### src/rtl/fxp_div_if.sv
// Request/response bundle for the fixed-point divider: operands with start, quotient with status.
interface fxp_div_if #(
    parameter int WIDTH = 25
);
    logic             start;
    logic [WIDTH-1:0] a;
    logic [WIDTH-1:0] b;
    logic             busy;
    logic             done;
    logic [WIDTH-1:0] val;
    logic             ovf;
    logic             dbz;

    modport master (
        output start, a, b,
        input  busy, done, val, ovf, dbz
    );

    modport slave (
        input  start, a, b,
        output busy, done, val, ovf, dbz
    );
endinterface

### src/rtl/fxp_div.sv
// Signed Q(WIDTH-FBITS).FBITS divider: restoring radix-2, one quotient bit per clock, RNE rounding, saturating.
// Latency: N+2 cycles start-to-done (N=WIDTH+FBITS), 1 cycle for a zero divisor.
// Backpressure: none queued; start is only sampled while idle, requests during busy/done are dropped.
module fxp_div #(
    parameter int WIDTH = 25,
    parameter int FBITS = 20
) (
    input  logic      clk,
    input  logic      rst_n,
    fxp_div_if.slave  bus
);
    localparam int N  = WIDTH + FBITS;
    localparam int CW = $clog2(N);

    localparam logic [N:0]       QMAX_POS = {{(N-WIDTH+2){1'b0}}, {(WIDTH-1){1'b1}}};
    localparam logic [N:0]       QMAX_NEG = {{(N-WIDTH+1){1'b0}}, 1'b1, {(WIDTH-1){1'b0}}};
    localparam logic [WIDTH-1:0] VMAX     = {1'b0, {(WIDTH-1){1'b1}}};
    localparam logic [WIDTH-1:0] VMIN     = {1'b1, {(WIDTH-1){1'b0}}};

    typedef enum logic [1:0] {IDLE, CALC, ROUND, FIN} state_t;

    state_t           state_q, state_d;
    logic             sign_q, sign_d;
    logic [WIDTH-1:0] absb_q, absb_d;
    logic [N-1:0]     dvd_q, dvd_d;
    logic [WIDTH:0]   rem_q, rem_d;
    logic [N-1:0]     quo_q, quo_d;
    logic [CW-1:0]    cnt_q, cnt_d;
    logic [WIDTH-1:0] val_q, val_d;
    logic             ovf_q, ovf_d;
    logic             dbz_q, dbz_d;

    logic [WIDTH-1:0] a_abs, b_abs;
    logic [WIDTH:0]   rem_sh, rem_sub;
    logic             rem_ge;
    logic [WIDTH+1:0] rem2, b2;
    logic             round_up;
    logic [N:0]       qr;
    logic [WIDTH-1:0] qr_neg;

    // Most negative operand maps to 2^(WIDTH-1), which still fits unsigned WIDTH bits.
    assign a_abs = bus.a[WIDTH-1] ? (~bus.a + WIDTH'(1)) : bus.a;
    assign b_abs = bus.b[WIDTH-1] ? (~bus.b + WIDTH'(1)) : bus.b;

    assign rem_sh  = {rem_q[WIDTH-1:0], dvd_q[N-1]};
    assign rem_ge  = rem_sh >= {1'b0, absb_q};
    assign rem_sub = rem_sh - {1'b0, absb_q};

    // Half-LSB decision from the final remainder; ties go to the even quotient.
    assign rem2     = {rem_q, 1'b0};
    assign b2       = {2'b00, absb_q};
    assign round_up = (rem2 > b2) || ((rem2 == b2) && quo_q[0]);
    assign qr       = {1'b0, quo_q} + {{N{1'b0}}, round_up};
    assign qr_neg   = ~qr[WIDTH-1:0] + WIDTH'(1);

    always_comb begin
        state_d = state_q;
        sign_d  = sign_q;
        absb_d  = absb_q;
        dvd_d   = dvd_q;
        rem_d   = rem_q;
        quo_d   = quo_q;
        cnt_d   = cnt_q;
        val_d   = val_q;
        ovf_d   = ovf_q;
        dbz_d   = dbz_q;
        unique case (state_q)
            IDLE: begin
                if (bus.start) begin
                    if (bus.b == '0) begin
                        val_d   = bus.a[WIDTH-1] ? VMIN : VMAX;
                        dbz_d   = 1'b1;
                        ovf_d   = 1'b0;
                        state_d = FIN;
                    end else begin
                        sign_d  = bus.a[WIDTH-1] ^ bus.b[WIDTH-1];
                        absb_d  = b_abs;
                        dvd_d   = {a_abs, {FBITS{1'b0}}};
                        rem_d   = '0;
                        quo_d   = '0;
                        cnt_d   = CW'(N - 1);
                        state_d = CALC;
                    end
                end
            end
            CALC: begin
                rem_d = rem_ge ? rem_sub : rem_sh;
                dvd_d = {dvd_q[N-2:0], 1'b0};
                quo_d = {quo_q[N-2:0], rem_ge};
                if (cnt_q == '0) begin
                    state_d = ROUND;
                end else begin
                    cnt_d = cnt_q - CW'(1);
                end
            end
            ROUND: begin
                if (!sign_q && (qr > QMAX_POS)) begin
                    val_d = VMAX;
                    ovf_d = 1'b1;
                end else if (sign_q && (qr > QMAX_NEG)) begin
                    val_d = VMIN;
                    ovf_d = 1'b1;
                end else begin
                    val_d = sign_q ? qr_neg : qr[WIDTH-1:0];
                    ovf_d = 1'b0;
                end
                dbz_d   = 1'b0;
                state_d = FIN;
            end
            FIN: begin
                state_d = IDLE;
            end
            default: begin
                state_d = IDLE;
            end
        endcase
    end

    always_ff @(posedge clk or negedge rst_n) begin
        if (!rst_n) begin
            state_q <= IDLE;
            sign_q  <= 1'b0;
            absb_q  <= '0;
            dvd_q   <= '0;
            rem_q   <= '0;
            quo_q   <= '0;
            cnt_q   <= '0;
            val_q   <= '0;
            ovf_q   <= 1'b0;
            dbz_q   <= 1'b0;
        end else begin
            state_q <= state_d;
            sign_q  <= sign_d;
            absb_q  <= absb_d;
            dvd_q   <= dvd_d;
            rem_q   <= rem_d;
            quo_q   <= quo_d;
            cnt_q   <= cnt_d;
            val_q   <= val_d;
            ovf_q   <= ovf_d;
            dbz_q   <= dbz_d;
        end
    end

    assign bus.busy = (state_q == CALC) || (state_q == ROUND);
    assign bus.done = (state_q == FIN);
    assign bus.val  = val_q;
    assign bus.ovf  = ovf_q;
    assign bus.dbz  = dbz_q;
endmodule

### src/flat_wrapper.sv
// flat-port wrapper written by rule: the top's interface ports become plain ports
module fxp_div_flat 
#(
    parameter int WIDTH = 25,
    parameter int FBITS = 20
)
  (clk, rst_n, bus_start, bus_a, bus_b, bus_busy, bus_done, bus_val, bus_ovf, bus_dbz);
  fxp_div_if #(.WIDTH(WIDTH)) bus_i ();
  input  logic clk;
  input  logic rst_n;
  input wire logic [$bits(bus_i.start)-1:0] bus_start;
  input wire logic [$bits(bus_i.a)-1:0] bus_a;
  input wire logic [$bits(bus_i.b)-1:0] bus_b;
  output wire logic [$bits(bus_i.busy)-1:0] bus_busy;
  output wire logic [$bits(bus_i.done)-1:0] bus_done;
  output wire logic [$bits(bus_i.val)-1:0] bus_val;
  output wire logic [$bits(bus_i.ovf)-1:0] bus_ovf;
  output wire logic [$bits(bus_i.dbz)-1:0] bus_dbz;
  assign bus_i.start = bus_start;
  assign bus_i.a = bus_a;
  assign bus_i.b = bus_b;
  assign bus_busy = bus_i.busy;
  assign bus_done = bus_i.done;
  assign bus_val = bus_i.val;
  assign bus_ovf = bus_i.ovf;
  assign bus_dbz = bus_i.dbz;
  fxp_div #(.WIDTH(WIDTH), .FBITS(FBITS)) u_core (.clk(clk), .rst_n(rst_n), .bus(bus_i));
endmodule
### config.mk
export PLATFORM = ihp-sg13g2
export DESIGN_NAME = fxp_div_flat
export DESIGN_NICKNAME = d
export VERILOG_FILES = /design/src/rtl/fxp_div_if.sv /design/src/rtl/fxp_div.sv /design/src/flat_wrapper.sv
export SDC_FILE = /design/constraint.sdc
export NUM_CORES = 1
export LEC_CHECK = 0
export ABC_AREA = 1
export BUFFER_PORTS_ARGS = -buffer_cell sg13g2_buf_4
export CORE_MARGIN = 18
export CORE_UTILIZATION = 45
export DETAILED_ROUTE_END_ITERATION = 6
export GPL_TIMING_DRIVEN = 1
export PLACE_DENSITY_LB_ADDON = 0.3
export SYNTH_ARGS = -nofsm -noshare
export SYNTH_HDL_FRONTEND = slang
export SYNTH_SLANG_ARGS = --single-unit
### constraint.sdc
create_clock -name clk -period 3.7 [get_ports clk]
set_input_delay 0.185 -clock clk [delete_from_list [all_inputs] [get_ports clk]]
set_output_delay 0.185 -clock clk [all_outputs]
set_load 0.1 [all_outputs]
* Word level (Yosys, flattened, before mapping)
Index checks and enable logic that the tools add are counted.
Word-level totals: bits in registers 177, input bits 53, output and inout bits 29, logic and storage cells 85
Cells by class: add/sub/neg operators 6, magnitude comparators 4, equality and inequality tests 9, muxes and demuxes 35, bitwise logic cells 5, reductions and logical operators 16
Operator list (number):
- $mux W25 | 8
- $mux W45 | 4
- $pmux W45 S2 | 2
- $mux W26 | 3
- $add A25 B1 Y25 const B | 3
- $not A25 Y25 | 3
- $pmux W26 S2 | 1
- $pmux W25 S2 | 1
- $add A45 B1 Y46 | 1
- $gt A46 B24 Y1 const B | 1
- $gt A46 B25 Y1 const B | 1
- $eq A27 B25 Y1 | 1
- $gt A27 B25 Y1 | 1
- $ge A26 B25 Y1 | 1
- $sub A26 B25 Y26 | 1
- $logic_not A25 Y1 | 1
- $mux W6 | 3
- $pmux W6 S2 | 1
- $reduce_and A3 Y1 | 3
- $pmux W2 S4 | 1
- $logic_not A6 Y1 | 1
- $mux W1 | 6
- $mux W2 | 3
- $ne A2 B2 Y1 const B | 3
- other kinds (14) | 21

* Longest topological paths before layout
depth in word-level cells 10, mapped depth 37, mapped depth without buffers 37

* Worst setup path before layout
OpenSTA, ideal clock, no wires.
path type flip-flop to flip-flop, start point register u_core.absb_q[12], end point register u_core.val_q[10], in the netlist u_core.bus.val[10], setup time 0.128 ns, arrival 2.759 ns, data required time 3.572 ns, slack 0.812 ns, cell stages (with the launch flop) 29, path buffers 1, period minus slack after synthesis 2.888 ns, cells stage by stage dfrbpq_1 -> inv_4 -> nor2_1 -> inv_1 -> nand2_1 -> or2_1 -> nor4_2 -> nand2_1 -> nand2_1 -> nand2_2 -> nand2_2 -> nand2_2 -> nand2_2 -> nand4_1 -> nor3_2 -> nand3_1 -> xnor2_1 -> inv_2 -> nand4_1 -> nor3_2 -> nand4_1 -> nor3_2 -> nand3_1 -> nor3_2 -> nand3_1 -> nand2_2 -> buf_8 -> a21oi_2 -> o21ai_1
On the way: longest elaborated chain between the ends 10, elaborated cells between the ends (all ways) 15, those cells by class add/sub (2); order compare (3); eq/ne (1); mux (4); bitwise (1); reduce/logical (4)
RTL lines:
- start, declared | line fxp_div.sv:24 | logic [WIDTH-1:0] absb_q, absb_d;
- start signal, assigned | line fxp_div.sv:134 | absb_q <= absb_d;
- branches (longest 2 deep; another with $gt A27 B25 Y1)
- $logic_or A1 B1 Y1 (*) | line fxp_div.sv:52 | assign round_up = (rem2 > b2) || ((rem2 == b2) && quo_q[0]);
- $add A45 B1 Y46 (*) | line fxp_div.sv:53 | assign qr = {1'b0, quo_q} + {{N{1'b0}}, round_up};
- $not A25 Y25 | line fxp_div.sv:54 | assign qr_neg = ~qr[WIDTH-1:0] + WIDTH'(1);
- $add A25 B1 Y25 | line fxp_div.sv:54
- $mux W25 | line fxp_div.sv:104 | val_d = sign_q ? qr_neg : qr[WIDTH-1:0];
- $mux W25 | line fxp_div.sv:100 | end else if (sign_q && (qr > QMAX_NEG)) begin
- $mux W25 (*) | line fxp_div.sv:97 | if (!sign_q && (qr > QMAX_POS)) begin
- $pmux W25 S2 (*) | line fxp_div.sv:67 | unique case (state_q)
- end signal, assigned | line fxp_div.sv:139 | val_q <= val_d;
- end, declared | line fxp_div.sv:29 | logic [WIDTH-1:0] val_q, val_d;
Mark *: on every way between the ends. A chain may end at the register's enable or synchronous reset.

* Worst setup path in the final report
start point register u_core.rem_q[17], end point register u_core.val_q[21], in the netlist u_core.bus.val[21]
On the way: longest elaborated chain between the ends 10, elaborated cells between the ends (all ways) 15, those cells by class add/sub (2); order compare (3); eq/ne (1); mux (4); bitwise (1); reduce/logical (4)
RTL lines:
- start, declared | line fxp_div.sv:26 | logic [WIDTH:0] rem_q, rem_d;
- start signal, assigned | line fxp_div.sv:136 | rem_q <= rem_d;
- branches (longest 2 deep; another with $gt A27 B25 Y1)
- $logic_or A1 B1 Y1 (*) | line fxp_div.sv:52
- $add A45 B1 Y46 (*) | line fxp_div.sv:53
- $not A25 Y25 | line fxp_div.sv:54
- $add A25 B1 Y25 | line fxp_div.sv:54
- $mux W25 | line fxp_div.sv:104
- $mux W25 | line fxp_div.sv:100
- $mux W25 (*) | line fxp_div.sv:97
- $pmux W25 S2 (*) | line fxp_div.sv:67
Marks and branches as above.

==> out/results.ini <==
[critical_path]
crit_fanout=8
cp.arrival_ps=3660
cp_slowest_stage_delay_ps=190
endpoint_kind=register
startpoint_type=register
cp.required_ps=3930
critical_path_class=register to register
cp_common_cell=nand2_2
cpMaxStageDelayCell=dfrbpq_1
worstRegToRegCells=31

[drt]
drt-initial-drc-count=414
vias=9376
drc=0
dr.pass1.iters=4
routed_wirelength_um=35210
wl_per_cell_um=21.90
ant_nets=0
drt-vias-per-instance=5.831

[die]
tapCellCount=0
core_mm2=0.04068
start_util=0.4572
die_area_mm2=0.05726
die_h_um=239.3
io_pins=82
num_rows=53
die_w_um=239.3

[worst_hold_path]
min_path_type=input port to async pin

[clock_tree]
tritoncts=done
clkLatencyLatePin_ps=370
clk_pin_slew_ps=20
h-tree-depth=5
clk_path_buf_depth=3
cts_sinks=157
numCtsBuffers=49
cts_root_buf=buf_8

[cells_and_area]
n_antenna_cell=0
layout.nets=1660
area_growth_pct=17.90
multi_input_area_mm2=0.009393
fill_cells=2390
layout-drive-gt1-share=0.1499
seq_area_mm2=0.007693

[synthesis]
synth_xor_xnor_area_share=0.08820
syn_area_per_cell_um2=13.27
yosys.area.top_type_share=0.4136
ys_warn_count=1
synth_cells=1402
synthMuxAreaShare=0
ys.flop_type=dfrbpq_1
synth_area_mm2=0.01860
yosys.area_share.simple=0.2420
synth_most_common_cell=nand2_1
synth.distinct_cells=32
synth_comb_area_leader=simple AND/OR/NAND/NOR gates
yosysSeqAreaShare=0.4136
yosysTopAreaCell=dfrbpq_1
synth-seq-cells=157
synthesis.nets=1455
synth_compound_area_frac=0.1709
yosys-top-cells-area=dfrbpq_1 (41%), nand2_1 (9.4%), o21ai_1 (9.2%), xnor2_1 (6.5%), nor2_1 (5.7%)
synth_common_cells=nand2_1 (240), o21ai_1 (188), inv_1 (178)

[global_routing]
grt_max_degree=17
antenna_found_initial=0
grtUsageTotal=0.08119
grt_overflow=0
grt_pass1_vias=9733
grt_pass1_wl_um=56810

[timing]
fin_setup_tns_ps=0
worst_pin_slew_ps=338.8
min_period_ps=3426
drv_fanout=1
finalHoldViolCount=0
slew_headroom=0.8649
setup_violations=0
finalClockSkew_ps=5.641
post-route-period-util=0.9261
maxSlewViolCount=0
max_clock_freq_mhz=291.8

[pwr]
total_leakage_power_uw=1.284
p_sw_frac=0.3582
p_sw_uw=3222
comb_power_share=0.416
pwr_density_cell_mw_per_mm2=410.2
power_frac_clock=0.207
p_int_uw=5772
peakVddDrop_mv=10.88
power_uw=8995
power_frac_seq=0.378

[outcome]
violations=max-fanout violations
outcome=complete, but fails checks

[flow_run]
max-cap-violations=0

[placement]
portBuffers=81
place.gp.congestion=0.5176
hpwl_um=27460

[cell families after synthesis]
| kind of cell | after synthesis |
|---|---|
| DFF | 157 |
| AOI/OAI and AO/OA | 332 |
| and+or+nand+nor | 550 |
| xor gates and xnor gates | 113 |
| buffers and inverters | 250 |
[state kept, by name (all words and copies together) (netlist names)]
signal / cells
u_core.absb_q: 25
u_core.bus.dbz: 1
u_core.state_q: 2
u_core.cnt_q: 6
u_core.sign_q: 1
u_core.quo_q: 45
u_core.rem_q: 26
u_core.bus.val: 25
u_core.dvd_q: 25
u_core.bus.ovf: 1
[area by class of cell]
cell class                 count  area share
multi-input combinational    995      0.4284
sequential                   157      0.3508
timing repair buffer         214      0.1027
clock buffer                  49     0.06860
inverter                     190     0.04874
clock inverter                 3   0.0007447
[layout by cell type (no fill, tap or decap), types with 2 or more instances in the layout]
master    netlist  final
a21o_1          5      5
a21oi_1        97     96
a21oi_2        20     21
a22oi_1        22     22
buf_1          38    114
buf_16          0     16
buf_2          17     12
buf_4           3     83
buf_8           2     37
dfrbpq_1      157    156
inv_1         178    180
inv_2           9     10
inv_4           3      3
nand2_1       240    233
nand2_2        15     22
nand2b_1       17     17
nand3_1        43     43
nand3b_1        7      7
nand4_1        14     14
nor2_1        147    143
nor2_2         15     19
nor2b_1         6      6
nor2b_2         2      2
nor3_1         23     19
nor3_2          8     12
nor4_1          4      4
nor4_2          2      2
o21ai_1       188    188
or2_1           5      5
xnor2_1        83     83
xor2_1         30     30
[final timing paths]
| path | startpoint | endpoint | slack, ps |
|---|---|---|---|
| hold reg to reg | u_core.cnt_q[5] | u_core.cnt_q[5] | 290 |
| max in group asynchronous | rst_n | u_core.quo_q[19] | 2590 |
| hold / removal | rst_n | u_core.dvd_q[43] | 40 |
| setup reg to reg | u_core.rem_q[17] | u_core.bus.val[21] | 270 |
| min in group clk | bus_a[0] | u_core.dvd_q[20] | 40 |
| setup / recovery | u_core.rem_q[17] | u_core.bus.val[21] | 270 |
[critical path: cells and delay by family, from the launching register on]
kind | cells | cell delay [ps]
flip-flops | 1 | 190
AO/OA/AOI/OAI | 2 | 170
buffers and inverters | 3 | 280
XOR/XNOR | 1 | 110
AND/OR/NAND/NOR | 25 | 2520
[metrics by stage]
stage / area [µm²] / util / setup WS [ps] / cells / hold slack (ps)
4_1_cts: 21560 / 0.5300 / 74.84 / 1579 / 9.205
3_3_place_gp: 20020 / 0.4923 / 171.4 / 1526 / 278.2
5_1_grt: 21930 / 0.5391 / -33.15 / 1608 / 9.403
3_5_place_dp: 20020 / 0.4923 / 59.62 / 1526 / 280.9
6_report: 21930 / 0.5391 / 273.5 / 1608 / 35.09
2_1_floorplan: 18600 / - / 812.5 / 1402 / 267.9
[power groups by stage]
stage | logic [µW] | registers, µW | clock network [µW]
finish | 3740 | 3400 | 1860
global route | 4150 | 3450 | 1960
CTS | 3650 | 3400 | 1880
detailed placement | 3620 | 3410 | 0
global placement | 3580 | 3400 | 0
floorplan | 2380 | 3770 | 0
[repair_timing]
item	in CTS	in global routing
setup buffers	0	29
hold buffers	1	0
endpoints found under the setup margin	0	147
resized for setup	0	30
endpoints found under the hold margin	1	0
[per-layer routing]
layer / wire length (µm) / global-route usage / up-vias
Metal3: 16420 / 0.1382 / 147
Metal4: 809 / 0.0001527 / 0
Metal5: 0 / 0 / -
Metal1: - / - / 5040
Metal2: 17980 / 0.1919 / 4189
(Power assumes the default switching activity.)
